$ cat src/rtl/alu_ctrl_seq.sv
`default_nettype none
// ============================================================================
// alu_ctrl_seq: registered ALU-control decoder with MUL (and ALU_CTRL_DIV_EN DIV) sequencing.
// Rev 1.0
// ============================================================================
module alu_ctrl_seq #(
  parameter int FUNCT_W = 4,
  parameter int CTRL_W  = 4,
  parameter int MUL_LAT = 24,
`ifdef ALU_CTRL_DIV_EN
  parameter int DIV_LAT = 26,
`endif
  parameter int CNT_W   = 5
) (
  input  logic               clk,
  input  logic               rst_n,
  input  logic               op_valid,
  output logic               op_ready,
  input  logic [1:0]         ALUOp,
  input  logic [FUNCT_W-1:0] Funct,
  output logic [CTRL_W-1:0]  ALUCtrl,
  output logic               ctrl_valid,
  output logic               mul_start,
`ifdef ALU_CTRL_DIV_EN
  output logic               div_start,
`endif
  output logic               stall,
  output logic               op_done,
  output logic               illegal_op
);

  localparam logic [CTRL_W-1:0] CODE_AND = CTRL_W'(4'b0000);
  localparam logic [CTRL_W-1:0] CODE_OR  = CTRL_W'(4'b0001);
  localparam logic [CTRL_W-1:0] CODE_ADD = CTRL_W'(4'b0010);
  localparam logic [CTRL_W-1:0] CODE_SLT = CTRL_W'(4'b0011);
  localparam logic [CTRL_W-1:0] CODE_MUL = CTRL_W'(4'b0100);
  localparam logic [CTRL_W-1:0] CODE_XOR = CTRL_W'(4'b0101);
  localparam logic [CTRL_W-1:0] CODE_BNE = CTRL_W'(4'b0110);
  localparam logic [CTRL_W-1:0] CODE_SLL = CTRL_W'(4'b0110);
  localparam logic [CTRL_W-1:0] CODE_SUB = CTRL_W'(4'b1010);
  localparam logic [CTRL_W-1:0] CODE_NOP = CTRL_W'(4'b1111);
`ifdef ALU_CTRL_DIV_EN
  localparam logic [CTRL_W-1:0] CODE_DIV = CTRL_W'(4'b0111);
`endif

  typedef enum logic [1:0] {
    IDLE     = 2'd0,
    EXEC     = 2'd1,
    MUL_BUSY = 2'd2
  } state_t;

  state_t            state;
  logic [CNT_W-1:0]  cnt;
  logic [CTRL_W-1:0] dec_code;
  logic              dec_illegal;
  logic              dec_multi;
  logic              dec_div;
  logic [CNT_W-1:0]  dec_load;
  logic              accept;

  assign accept = op_valid && op_ready;

  // Every path assigns all decode outputs, so no stale code can be held combinationally.
  always_comb begin
    dec_code    = CODE_NOP;
    dec_illegal = 1'b1;
    dec_multi   = 1'b0;
    dec_div     = 1'b0;
    dec_load    = CNT_W'(MUL_LAT - 1);
    case (ALUOp)
      2'b00: begin dec_code = CODE_ADD; dec_illegal = 1'b0; end
      2'b01: begin dec_code = CODE_BNE; dec_illegal = 1'b0; end
      2'b10: begin
        dec_illegal = 1'b0;
        case (Funct)
          FUNCT_W'(0): dec_code = CODE_AND;
          FUNCT_W'(1): dec_code = CODE_OR;
          FUNCT_W'(2): dec_code = CODE_ADD;
          FUNCT_W'(3): dec_code = CODE_SUB;
          FUNCT_W'(4): dec_code = CODE_SLT;
          FUNCT_W'(5): begin dec_code = CODE_MUL; dec_multi = 1'b1; end
          FUNCT_W'(6): dec_code = CODE_XOR;
          FUNCT_W'(7): dec_code = CODE_SLL;
`ifdef ALU_CTRL_DIV_EN
          FUNCT_W'(8): begin
            dec_code  = CODE_DIV;
            dec_multi = 1'b1;
            dec_div   = 1'b1;
            dec_load  = CNT_W'(DIV_LAT - 1);
          end
`endif
          default: dec_illegal = 1'b1;
        endcase
      end
      default: dec_illegal = 1'b1;
    endcase
  end

  always_ff @(posedge clk or negedge rst_n) begin
    if (!rst_n) begin
      state      <= IDLE;
      ALUCtrl    <= CODE_NOP;
      cnt        <= '0;
      op_ready   <= 1'b1;
      ctrl_valid <= 1'b0;
      mul_start  <= 1'b0;
`ifdef ALU_CTRL_DIV_EN
      div_start  <= 1'b0;
`endif
      stall      <= 1'b0;
      op_done    <= 1'b0;
      illegal_op <= 1'b0;
    end else begin
      mul_start  <= 1'b0;
`ifdef ALU_CTRL_DIV_EN
      div_start  <= 1'b0;
`endif
      op_done    <= 1'b0;
      illegal_op <= 1'b0;
      case (state)
        IDLE, EXEC: begin
          if (accept) begin
            ALUCtrl <= dec_code;
            if (dec_multi) begin
              state      <= MUL_BUSY;
              op_ready   <= 1'b0;
              stall      <= 1'b1;
              ctrl_valid <= 1'b1;
              mul_start  <= !dec_div;
`ifdef ALU_CTRL_DIV_EN
              div_start  <= dec_div;
`endif
              cnt        <= dec_load;
            end else begin
              state      <= EXEC;
              ctrl_valid <= !dec_illegal;
              op_done    <= 1'b1;
              illegal_op <= dec_illegal;
            end
          end else begin
            state      <= IDLE;
            ctrl_valid <= 1'b0;
          end
        end
        MUL_BUSY: begin
          // op_done lands on the last stall cycle; the exit edge only releases the pipeline.
          if (cnt == '0) begin
            state      <= IDLE;
            stall      <= 1'b0;
            ctrl_valid <= 1'b0;
            op_ready   <= 1'b1;
          end else begin
            cnt     <= cnt - CNT_W'(1);
            op_done <= (cnt == CNT_W'(1));
          end
        end
        default: begin
          state    <= IDLE;
          stall    <= 1'b0;
          op_ready <= 1'b1;
        end
      endcase
    end
  end

endmodule
`default_nettype wire

$ cat config.mk
export PLATFORM = asap7
export DESIGN_NAME = alu_ctrl_seq
export DESIGN_NICKNAME = d
export VERILOG_FILES = /design/src/rtl/alu_ctrl_seq.sv
export SDC_FILE = /design/constraint.sdc
export NUM_CORES = 1
export LEC_CHECK = 0
export ABC_CLOCK_PERIOD_IN_PS = 357
export BUFFER_PORTS_ARGS = -buffer_cell BUFx3_ASAP7_75t_R
export CORE_MARGIN = 0.75
export CORE_UTILIZATION = 40
export CORNER = BC
export CTS_CLUSTER_DIAMETER = 5
export DETAILED_ROUTE_END_ITERATION = 8
export GPL_TIMING_DRIVEN = 0
export HOLD_SLACK_MARGIN = 10.0
export PLACE_DENSITY = 0.71
export SLEW_MARGIN = 20
export SYNTH_ARGS = -nofsm -noshare
export SYNTH_HDL_FRONTEND = slang
export SYNTH_SLANG_ARGS = --single-unit
$ cat constraint.sdc
# times in ps, capacitances in fF
create_clock -name clk -period 357 [get_ports clk]
set_clock_uncertainty 15 [all_clocks]
set_input_delay 17.85 -clock clk [delete_from_list [all_inputs] [get_ports clk]]
set_output_delay 17.85 -clock clk [all_outputs]
set_load 2 [all_outputs]
* Word level (Yosys, flattened, before mapping)
Index checks and enable logic that the tools add are counted.
Word-level totals: output and inout port bits 10, bits in registers 17, input port bits 9, logic and storage cells 75
Cells by class: add/subtract/negate cells 1, equality and inequality tests 16, reduce and logical (&&, ||, !) cells 14, mux-type cells 35
Operators with widths (count):
- one-hot mux 4 bit (8 select lines) | 1
- 2-to-1 mux 1 bit | 20
- == test 4 x 3 -> 1 bit, second input constant | 4
- 2-to-1 mux 5 bit | 3
- one-hot mux 4 bit (3 select lines) | 1
- one-hot mux 1 bit (2 select lines) | 5
- one-hot mux 5 bit (2 select lines) | 1
- == test 4 x 2 -> 1 bit, second input constant | 2
- inequality test 2 bit, second input constant | 4
- OR reduction 8 bit | 1
- 2-to-1 mux 2 bit | 3
- == test 5 x 1 -> 1 bit, second input constant | 1
- logical NOT 5 bit | 1
- subtractor 5 x 1 -> 5 bit, second input constant | 1
- == test 2 x 1 -> 1 bit, second input constant | 2
- == test 2 bit, second input constant | 2
- == test 4 x 1 -> 1 bit, second input constant | 1
- logical NOT 2 bit | 2
- logical NOT 4 bit | 1
- one-hot mux 2 bit (2 select lines) | 1
- AND reduction 2 bit | 2
- AND reduction 4 bit | 1
- OR reduction 2 bit | 2
- AND reduction 3 bit | 1
- 3 further kinds | 3

* Depth between registers and ports, before layout
Gate-level depths: netlist of run 1.
depth in word-level cells 8, depth in mapped cells 5, gate-level depth less buffers 4

* Worst setup path after synthesis of run 1
Ideal clock, no wire load.
kind register to register, from register cnt[1], to register cnt[1], slack 187.1 ps, clock period less this slack 169.9 ps, path buffers 1, library setup time 5.9 ps, cell stages (with the launch flop) 6, data required time 336.1 ps, arrival time 149.0 ps, cell sequence DFFASRHQNx1 AND5x2 NOR3x1 AO21x1 BUFx6f OA211x2
On the way: word-level cells in the longest chain between the ends 3, elaborated cells between the ends (all ways) 6, those cells by class add/sub: 1; eq/ne: 1; mux: 2; reduce/logical: 2
Ends and longest elaborated chain:
- start, declared | line 53 | logic [CNT_W-1:0] cnt;
- start signal, assigned | line 133 | cnt <= dec_load;
- start signal, assigned | line 153 | cnt <= cnt - CNT_W'(1);
- subtractor 5 x 1 -> 5 bit / logical NOT 5 bit (equally long branches) | line 153, 147
- 2-to-1 mux 5 bit / inequality test 2 bit (equally long branches)
- one-hot mux 5 bit (2 select lines) / AND reduction 4 bit (equally long branches)
Several ways; a longest one is shown, not always the timed one. The select of a mux whose other input is x is not followed. A chain may end at the register's enable or synchronous reset.

* Final worst setup path of run 1
from register state[1], to register op_done
On the way: word-level cells in the longest chain between the ends 3, elaborated cells between the ends (all ways) 5, those cells by class eq/ne: 2; mux: 1; reduce/logical: 2
Ends and longest elaborated chain:
- start, declared | line 52 | state_t state;
- start signal, assigned | line 101 | state <= IDLE;
- start signal, assigned | line 125 | state <= MUL_BUSY;
- start signal, assigned | line 135 | state <= EXEC;
- == test 2 x 1 -> 1 bit / logical NOT 2 bit (equally long branches) | line 120 | case (state)
- OR reduction 2 bit | line 120
- one-hot mux 1 bit (2 select lines) (*) | line 120
- end signal, assigned | line 154 | op_done <= (cnt == CNT_W'(1));
- end, declared | line 28 | output logic op_done,
Mark *: on every way between the ends. The rest lies on a longest branch, timed or not.

==> results.yml, run 1 <==
status:
  status: "complete, no violations"
cts:
  root_buffer: "BUFx2"
  clock_path_buffers: 2
  holdBufCountCts: 18
  clkSinkCount: 17
  clock_latency_ps: 32
  cts_buffers: 3
  htree_levels: 1
  clk_pin_slew_ps: 21
  cts_tree: "built"
  cts_setup_buffers: 0
  cts_resized: 0
sta:
  final-setup-viol-count: 0
  final_max_slew_viol_count: 0
  finalCriticalPeriod_ps: 180.7
  timing.setup.tns_ps: 0
  fin_ws_ps: 176.3
  holdWs_ps: 12.79
  fin_crit_sh_pct: 50.62
  clock.fmax_mhz: 5534
  slew_headroom_pct: 81.05
  worst_slew_pin_slew_ps: 60.63
  rsz0062_at_grt: "no"
  finalHoldViolCount: 0
global_routing:
  grt_pass1_vias: 1012
  grt.overflow.total: 0
  grt_usage_pct: 6.641
  grt_start_max_net_pins: 18
  grt_pass1_wl_um: 429
floorplanning:
  rows: 21
  start_util_pct: 40.57
  die_area_sq_um: 52.37
  fp.dieH_um: 7.237
  die_w_um: 7.237
  fp.coreArea_sq_um: 32.46
  io_pins: 19
worst_hold_path:
  hold_class: "in -> reg"
  hold_path_end: "ctrl_valid$_DFFE_PN0P_"
  hp-start: "Funct[3]"
  whs_path_depth: 5
pwr:
  power_mw: 0.2130
  power.density_mw_per_mm2: 11660
  p_leak_nw: 9.084
  vdd_drop_max_uv: 5728
worst_setup_path:
  start_kind: "flip-flop"
  critical_path_buf_inv_count: 1
  critical_path_required_ps: 362
  worstPathMaxFanout: 6
  rrSetupSlack_ps: 176
  end_kind: "flip-flop"
  reg2reg_depth: 4
  critPathMaxStageDelay_ps: 59
  critPathTopFamily: "flip-flops"
  crit_arrival_ps: 186
  crit_slowest_cell: "DFFASRHQNx1"
  crit_chain: "INVx1 > OR3x1 > NOR2x1 > AO21x1"
  r2r_start: "state[1]$_DFFE_PN0P_"
  path_class: "reg -> reg"
  rr_endpoint: "op_done$_DFF_PN0_"
yosys:
  async_reset_ff_share_pct: 100.0
  ys_seq_elements: 17
  yosys.area_share.simple_pct: 24.25
  synthTopCellsByArea: "DFFASRHQNx1 49%, INVx1 6.3%, OA21x2 5.4%, AO21x1 4.7%, AND5x2 4.4%"
  synth_commonest_cells: "19 x INVx1, 17 x DFFASRHQNx1, 7 x AO21x1, 7 x OA21x2, 5 x OR3x1"
  synth_comb_area_leader: "simple AND/OR/NAND/NOR gates"
  syn_avg_cell_area_sq_um: 0.1447
  yosysMostFrequentCell: "INVx1"
  synth_compound_area_share_pct: 17.39
  synth_warnings: 1
  syn-instance-count: 91
  netlist_area_sq_um: 13.17
  synth_cell_types: 26
  synth_top_area_share_pct: 48.95
  synth_xor_area_share_pct: 1.218
  yosysSeqAreaShare_pct: 48.95
  synth_flop_cell: "DFFASRHQNx1"
  synth.largest_area_cell: "DFFASRHQNx1"
  synthAdderAreaFrac_pct: 0
route:
  drt-total-wl_um: 244
  postRouteAntennaNets: 0
  vias: 1013
  route.m3.wl_um: 125
  m2_length_um: 94
  drt_iter0_drc: 25
  via_per_inst: 5.360
  drc: 0
  wire_per_inst_um: 1.291
  m4_length_um: 17
  first_pass_iters: 2
finish:
  multi_input_comb_area_sq_um: 5.642
  syn_to_final_growth_pct: 38.76
  register_area_sq_um: 6.444
  final_cells: 189
  postLayoutCoreUtil_pct: 56.29
  fin_nets: 157
  antennaDiodeCount: 0
  drive_above_1_share_pct: 42.86
  nFillCells: 176
  fin_area_sq_um: 18.27
placement:
  place_hpwl_um: 184.5
  place_inst: 167
  port_buffers: 18
  gp_congestion: 0.4831
  dp_slack_ps: 180.9
  dpl_cell_area_sq_um: 16.66
job:
  max_cap_violations: 0
how the worst max path moves through the flow:
| stage | from | endpoint | slack, ps | cells after the start |
|---|---|---|---|---|
| after floorplan | cnt[1]$_DFFE_PN0P_ | cnt[1]$_DFFE_PN0P_ | 187 | 5 |
| after global placement | state[1]$_DFFE_PN0P_ | op_done$_DFF_PN0_ | 181 | 4 |
| after detailed placement | state[1]$_DFFE_PN0P_ | op_done$_DFF_PN0_ | 181 | 4 |
| after CTS | state[1]$_DFFE_PN0P_ | op_done$_DFF_PN0_ | 176 | 4 |
| after global routing | state[1]$_DFFE_PN0P_ | op_done$_DFF_PN0_ | 171 | 4 |
| final | state[1]$_DFFE_PN0P_ | op_done$_DFF_PN0_ | 176 | 4 |
area by class of cell:
class	instances	area share [%]
buffer	1	0.7981
timing repair buffer	36	15.80
sequential	17	35.28
tie	17	4.070
clock buffer	4	1.596
inverter	20	4.868
tap	42	6.704
multi-input combinational	52	30.89
flip-flops by register name, indices dropped and copies added, names as in the netlist:
signal      flops
op_done         1
ALUCtrl         4
mul_start       1
cnt             5
state           2
stall           1
op_ready        1
ctrl_valid      1
illegal_op      1
cell usage in the layout, fill, tap and decap left out, drive strengths merged:
master,count
AND2,3
AND3,5
AND4,2
AND5,2
AO21,7
AO32,1
AOI22,1
BUF,41
DFFASRHQN,17
INV,20
NAND2,4
NAND3,1
NOR2,3
NOR3,1
OA21,7
OA211,4
OAI21,2
OR2,2
OR3,5
OR4,1
TIEHI,17
XNOR2,1
layer usage:
metal / up-vias / part of all wire [%] / track usage, %
M1: 398 / - / -
M2: 567 / 39 / 13.64
M3: 41 / 51 / 13.95
M4: 7 / 7.0 / 2.537
M5: 0 / 2.9 / 2.428
M6: 0 / 0 / 0
M7: - / 0 / 0
kinds of logic after synthesis:
kind of cell              after synthesis
buffers and inverters                  21
xor gates and xnor gates                1
other                                   1
and+or+nand+nor                        29
DFF                                    17
AOI/OAI and AO/OA                      22
worst register-to-register path, delay by kind of cell (launching register included):
family | cells | stage delay [ps]
DFF | 1 | 59
AOI/OAI and AO/OA | 1 | 14
buffers and inverters | 1 | 24
and+or+nand+nor | 2 | 56
report_power, final:
part / internal [mW] / leakage (nW) / switching, mW
sequential: 0.0827 / 1.95 / 0.0182
clock: 0.0150 / 0.174 / 0.0221
combinational: 0.0382 / 6.96 / 0.0368
total: 0.136 / 9.08 / 0.0771
Note: power is estimated with default switching activity, not from simulation.
==> run 2, diff against run 1 <==
Settings changed: ABC_AREA set to 1, ABC_CLOCK_PERIOD_IN_PS 357 to 160, PLACE_DENSITY 0.71 to 0.73.
Clock period 357 ps to 160 ps, I/O delays scaled along.
==> run 2 against run 1 <==
The flow now finishes with violations (negative setup slack); flip-flop and latch count is the same; sequential power grew 54%; hold slack lost 1.3 ps; non-clock buffer count grew 32; largest cell class is now multi-input combinational cells; sequential share of layout area shrank 8.0 points; area after synthesis grew 16%; highest routed layer unchanged; setup slack lost 180 ps; final area grew 29%; count of clock-buffer cells in the layout is the same; total power grew 130%; via count grew 22%; utilization grew 8.4 points.
==> results.yml, run 2 <==
worst_setup_path:
  startpoint: "cnt[1]$_DFFE_PN0P_"
  critPathMaxStageDelay_ps: 59
  r2r_start: "cnt[1]$_DFFE_PN0P_"
  critical_path_required_ps: 168
  path_class: "reg -> reg"
  crit_top_cell: "OAI21x1"
  worstPathMaxFanout: 4
  critPathTopFamily: "flip-flops"
  crit_chain: "NAND2x2 > NOR2x2 > AOI21x1 > BUFx3 > OAI21x1 > OAI21x1"
  critical_path_buf_inv_count: 1
  crit_arrival_ps: 173
  crit_slowest_cell: "DFFASRHQNx1"
  start_kind: "flip-flop"
  end_kind: "flip-flop"
global_routing:
  grt_start_max_net_pins: 18
  grt_pass1_vias: 1300
  grt_usage_pct: 7.072
  grt_pass1_wl_um: 523
  grt.overflow.total: 0
yosys:
  ys_seq_elements: 17
  netlist_area_sq_um: 15.21
  synth_top_area_share_pct: 42.38
  synth_warnings: 1
  syn_avg_cell_area_sq_um: 0.1322
  yosysMostFrequentCell: "INVx1"
  synth_commonest_cells: "23 x INVx1, 17 x DFFASRHQNx1, 17 x NAND2x1"
  synth.largest_area_cell: "DFFASRHQNx1"
  synth_flop_cell: "DFFASRHQNx1"
  synthTopCellsByArea: "DFFASRHQNx1 42%, NAND2x1 9.8%, OAI21x1 8.4%, INVx1 6.6%, NOR2x1 6.3%"
  async_reset_ff_share_pct: 100.0
  syn-instance-count: 115
  synth_cell_types: 23
  yosysSeqAreaShare_pct: 42.38
cts:
  cts_tree: "built"
  clock_latency_ps: 34
  root_buffer: "BUFx2"
  htree_levels: 1
  clkSinkCount: 17
  clk_pin_slew_ps: 24
  cts_buffers: 3
  clock_path_buffers: 2
route:
  wire_per_inst_um: 1.199
  m4_length_um: 28
  m2_length_um: 95
  first_pass_iters: 2
  route.m3.wl_um: 163
  postRouteAntennaNets: 0
  drt-total-wl_um: 295
  vias: 1238
  via_per_inst: 5.033
  drc: 0
  drt_iter0_drc: 19
finish:
  final_cells: 246
  final_cell_mix: "38 x BUFx3, 31 x BUFx2, 21 x INVx1, 17 x DFFASRHQNx1, 17 x TIEHIx1"
  largest_reg_flops: 5
  fin_nets: 212
  syn_to_final_growth_pct: 55.51
  top_register: "cnt"
  top_regs: "cnt x5, ALUCtrl x4, state x2"
  final_common_cell: "BUFx3"
  nFillCells: 177
  antennaDiodeCount: 0
  drive_above_1_share_pct: 44.55
pwr:
  p_sw_mw: 0.1744
  power.internal_mw: 0.3155
  power.density_mw_per_mm2: 20720
  p_clk_share_pct: 25.0
  power_mw: 0.4899
  p_leak_nw: 13.23
  p_seq_share_pct: 31.9
  combPwrFrac_pct: 43.1
  vdd_drop_max_uv: 6305
  swShare_pct: 35.60
floorplanning:
  fp.dieH_um: 7.665
  die_area_sq_um: 58.75
  fp.coreArea_sq_um: 36.57
  rows: 22
  die_w_um: 7.665
  io_pins: 19
  start_util_pct: 41.59
placement:
  gp_congestion: 0.4854
  port_buffers: 17
  place_hpwl_um: 194.1
  place_inst: 192
sta:
  finalCriticalPeriod_ps: 165.1
  final_max_slew_viol_count: 0
  worst_slew_pin_slew_ps: 60.20
  fin_crit_sh_pct: 103.2
  slew_headroom_pct: 81.19
  finalHoldViolCount: 0
  clock.fmax_mhz: 6057
  final-setup-viol-count: 7
  rsz0062_at_grt: "yes"
  fin_ws_ps: -5.087
status:
  violations: "negative setup slack"
  status: "finished with violations"
worst_hold_path:
  hp-start: "Funct[0]"
  hold_class: "in -> reg"
job:
  max_cap_violations: 0
## run 2: cell count changes in the layout (fill, tap and decap cells not counted), moves of 6 or more
| cell | before | now |
|---|---|---|
| NAND2x1 | 4 | 16 |
| OAI21x1 | 2 | 11 |
| BUFx2 | 22 | 31 |
| BUFx3 | 18 | 38 |
| OA21x2 | 7 | 0 |
| AOI21x1 | 0 | 6 |
## run 2: power by group through the flow
stage	clock network, mW	registers, mW	logic (mW)
global route	0.128	0.158	0.222
finish	0.122	0.156	0.211
detailed placement	0	0.162	0.145
global placement	0	0.161	0.143
CTS	0.123	0.157	0.198
floorplan	0	0.160	0.109
## run 2: cells by family after synthesis
kind of cell,synth area share [%]
flip-flops,42.38
buffers and inverters,9.588
XOR/XNOR,1.055
AND/OR/NAND/NOR,26.94
AO/OA/AOI/OAI,19.75
other,0.2876
## run 2: worst register-to-register path, stage delays in order, from the launching register on
cell and delay, ps:
DFFASRHQNx1 59, NAND2x2 20, NOR2x2 11, AOI21x1 15, BUFx3 18, OAI21x1 8
OAI21x1 9
## run 2: layout make-up
type | count | area, sq um | share of cell area, %
tie | 17 | 0.7436 | 3.144
multi-input combinational | 68 | 7.625 | 32.24
timing repair buffer | 67 | 5.613 | 23.74
inverter | 27 | 1.327 | 5.610
sequential | 17 | 6.444 | 27.25
buffer | 2 | 0.1604 | 0.6782
clock buffer | 4 | 0.4520 | 1.911
tap | 44 | 1.283 | 5.425
## run 2: final timing paths
check / to / slack (ps) / depth (start not counted)
min reg2reg: ctrl_valid$_DFFE_PN0P_ / 23 / 1
max: stall$_DFFE_PN0P_ / -5 / 6
max in group asynchronous: ALUCtrl[2]$_DFFE_PN1P_ / 77 / 6
max reg2reg: stall$_DFFE_PN0P_ / -5 / 6
min: ALUCtrl[2]$_DFFE_PN1P_ / 12 / 6
min in group asynchronous: cnt[0]$_DFFE_PN0P_ / 19 / 6
## run 2: layer usage
| layer | part of all wire (%) | track usage, % |
|---|---|---|
| M4 | 9.5 | 2.154 |
| M2 | 32 | 13.17 |
| M6 | 0 | 0 |
| M7 | 0 | 0 |
| M3 | 55 | 17.07 |
| M5 | 2.0 | 1.442 |
## run 2: metrics by stage
| stage | setup WS (ps) | hold WS, ps | utilization (%) | area, sq um | TNS [ps] |
|---|---|---|---|---|---|
| after floorplan | -7.377 | -32.79 | - | 16.07 | -41.29 |
| after global placement | -16.57 | -3.068 | 51.52 | 18.84 | -95.33 |
| after detailed placement | -17.06 | -3.286 | 51.52 | 18.84 | -94.17 |
| after CTS | -3.235 | 10.49 | 63.24 | 23.12 | -11.39 |
| after global routing | -10.40 | 11.80 | 64.67 | 23.65 | -78.63 |
| final | -5.087 | 11.52 | 64.67 | 23.65 | -23.23 |
## run 2: what timing repair did
action	CTS	global route
hold buffers	27	0
setup endpoints to repair	9	12
pin swaps	14	6
setup buffers	20	3
resized for setup	2	6
hold endpoints to repair	29	0
==> run 3, diff against run 2 <==
==> constraint.sdc (replaced) <==
# times in ps, capacitances in fF
create_clock -name clk -period 160 [get_ports clk]
set_clock_uncertainty 15 [all_clocks]
set_input_delay 16 -clock clk [delete_from_list [all_inputs] [get_ports clk]]
set_output_delay 16 -clock clk [all_outputs]
set_load 2 [all_outputs]
==> run 3 against run 2 <==
The flow still finishes with violations (negative setup slack); sequential share of layout area rose by 0.53 points; combinational power is 2% lower; die area stayed put; setup slack got worse by 0.15 ps; via count decreased by 3.2%; largest cell class unchanged.
==> results.yml, run 3 (synthesis results as in run 2) <==
status:
  status: "finished with violations"
  violations: "negative setup slack"
placement:
  place_inst: 192
  port_buffers: 17
  place_hpwl_um: 194.1
  dpl_cell_area_sq_um: 18.84
  dp_slack_ps: -17.06
  gp_congestion: 0.4854
finish:
  largest_reg_flops: 5
  top_register: "cnt"
  fin_nets: 207
  syn_to_final_growth_pct: 52.54
  drive_above_1_share_pct: 42.64
  fin_area_sq_um: 23.20
  final_common_cell: "BUFx3"
  antennaDiodeCount: 0
  final_cell_mix: "38 x BUFx3, 26 x BUFx2, 21 x INVx1, 17 x DFFASRHQNx1, 17 x TIEHIx1"
  top_regs: "cnt x5, ALUCtrl x4, state x2"
  final_cells: 241
  nFillCells: 184
global_routing:
  grt.overflow.total: 0
  grt_pass1_wl_um: 510
  grt_usage_pct: 6.868
  grt_pass1_vias: 1269
  grt_start_max_net_pins: 18
worst_setup_path:
  crit_arrival_ps: 173
  worstPathMaxFanout: 4
  crit_slowest_cell: "DFFASRHQNx1"
  critical_path_required_ps: 168
  crit_chain: "NAND2x2 > NOR2x2 > AOI21x1 > BUFx3 > OAI21x1 > OAI21x1"
  path_class: "reg -> reg"
  crit_top_cell: "OAI21x1"
  critPathMaxStageDelay_ps: 59
  end_kind: "flip-flop"
  startpoint: "cnt[1]$_DFFE_PN0P_"
  start_kind: "flip-flop"
  r2r_start: "cnt[1]$_DFFE_PN0P_"
floorplanning:
  rows: 22
  die_w_um: 7.665
  fp.dieH_um: 7.665
  io_pins: 19
  fp.coreArea_sq_um: 36.57
  start_util_pct: 41.59
  die_area_sq_um: 58.75
worst_hold_path:
  hp-start: "ALUOp[1]"
  hold_class: "in -> reg"
route:
  m4_length_um: 25
  route.m3.wl_um: 156
  postRouteAntennaNets: 0
  m2_length_um: 94
  wire_per_inst_um: 1.187
  first_pass_iters: 2
  drt-total-wl_um: 286
  drt_iter0_drc: 26
  drc: 0
  via_per_inst: 4.971
  vias: 1198
  routed.top_layer: "M5"
pwr:
  p_leak_nw: 12.93
  power_mw: 0.4848
  swShare_pct: 35.52
  power.density_mw_per_mm2: 20900
  p_seq_share_pct: 32.2
  p_clk_share_pct: 25.2
  combPwrFrac_pct: 42.6
  power.internal_mw: 0.3126
  p_sw_mw: 0.1722
  vdd_drop_max_uv: 6283
cts:
  clock_latency_ps: 34
  clock_path_buffers: 2
  clkSinkCount: 17
  cts_tree: "built"
  root_buffer: "BUFx2"
  cts_buffers: 3
  clk_pin_slew_ps: 24
  htree_levels: 1
sta:
  final-setup-viol-count: 7
  clock.fmax_mhz: 6052
  fin_crit_sh_pct: 103.3
  rsz0062_at_grt: "yes"
  worst_slew_pin_slew_ps: 59.94
  slew_headroom_pct: 81.27
  fin_ws_ps: -5.241
  holdWs_ps: 10.54
  final_max_slew_viol_count: 0
  finalCriticalPeriod_ps: 165.2
  finalHoldViolCount: 0
job:
  max_cap_violations: 0
run 3: cell count changes in the layout (fill, tap and decap cells not counted):
cell	before	now
NOR2x1	8	9
NOR2x2	4	3
BUFx6f	2	1
BUFx4f	1	2
BUFx2	31	26
run 3: what timing repair did:
| item | CTS | global route |
|---|---|---|
| setup buffers | 20 | 3 |
| pin swaps | 14 | 5 |
| endpoints found under the hold margin | 27 | 0 |
| hold buffers | 22 | 0 |
| endpoints found under the setup margin | 9 | 12 |
| resized for setup | 2 | 5 |
run 3: layer usage:
metal / global-route usage [%] / vias to the layer above
M7: 0 / -
M2: 13.03 / 624
M4: 2.154 / 15
M5: 1.897 / 0
M6: 0 / 0
M1: - / 500
M3: 15.96 / 59
run 3: cell type report:
| type | count | area (sq um) | share of cell area, % |
|---|---|---|---|
| Sequential cell | 17 | 6.444 | 27.78 |
| Inverter | 27 | 1.327 | 5.720 |
| Multi-Input combinational cell | 68 | 7.567 | 32.62 |
| Timing Repair Buffer | 62 | 5.220 | 22.50 |
| Tap cell | 44 | 1.283 | 5.531 |
| Clock buffer | 4 | 0.4520 | 1.948 |
| Buffer | 2 | 0.1604 | 0.6914 |
| Tie cell | 17 | 0.7436 | 3.206 |
run 3: path summary, 6_finish.rpt:
kind	depth (start not counted)	slack [ps]	to
worst min register to register	1	23	ctrl_valid$_DFFE_PN0P_
worst max register to register	6	-5	stall$_DFFE_PN0P_
max in group asynchronous	5	81	ALUCtrl[1]$_DFFE_PN1P_
worst max-delay path	6	-5	stall$_DFFE_PN0P_
min in group asynchronous	5	15	cnt[0]$_DFFE_PN0P_
worst min-delay path	5	11	ALUCtrl[3]$_DFFE_PN1P_
run 3: worst max-delay path: cells and delay by family, from the launching register on:
family | cells | cell delay [ps]
flip-flops | 1 | 59
buffers and inverters | 1 | 17
AND/OR/NAND/NOR | 2 | 30
AO/OA/AOI/OAI | 3 | 31
run 3: power groups by stage:
stage / combinational (mW) / sequential (mW) / clock (mW)
2_1_floorplan: 0.109 / 0.160 / 0
3_5_place_dp: 0.145 / 0.162 / 0
3_3_place_gp: 0.143 / 0.161 / 0
6_report: 0.207 / 0.156 / 0.122
4_1_cts: 0.195 / 0.157 / 0.123
5_1_grt: 0.217 / 0.158 / 0.128
run 3: metrics by stage:
stage,utilization [%],setup TNS (ps)
6_report,63.44,-22.01
5_1_grt,63.44,-77.76
4_1_cts,62.24,-11.39
3_5_place_dp,51.52,-94.17
3_3_place_gp,51.52,-95.33
2_1_floorplan,-,-41.29
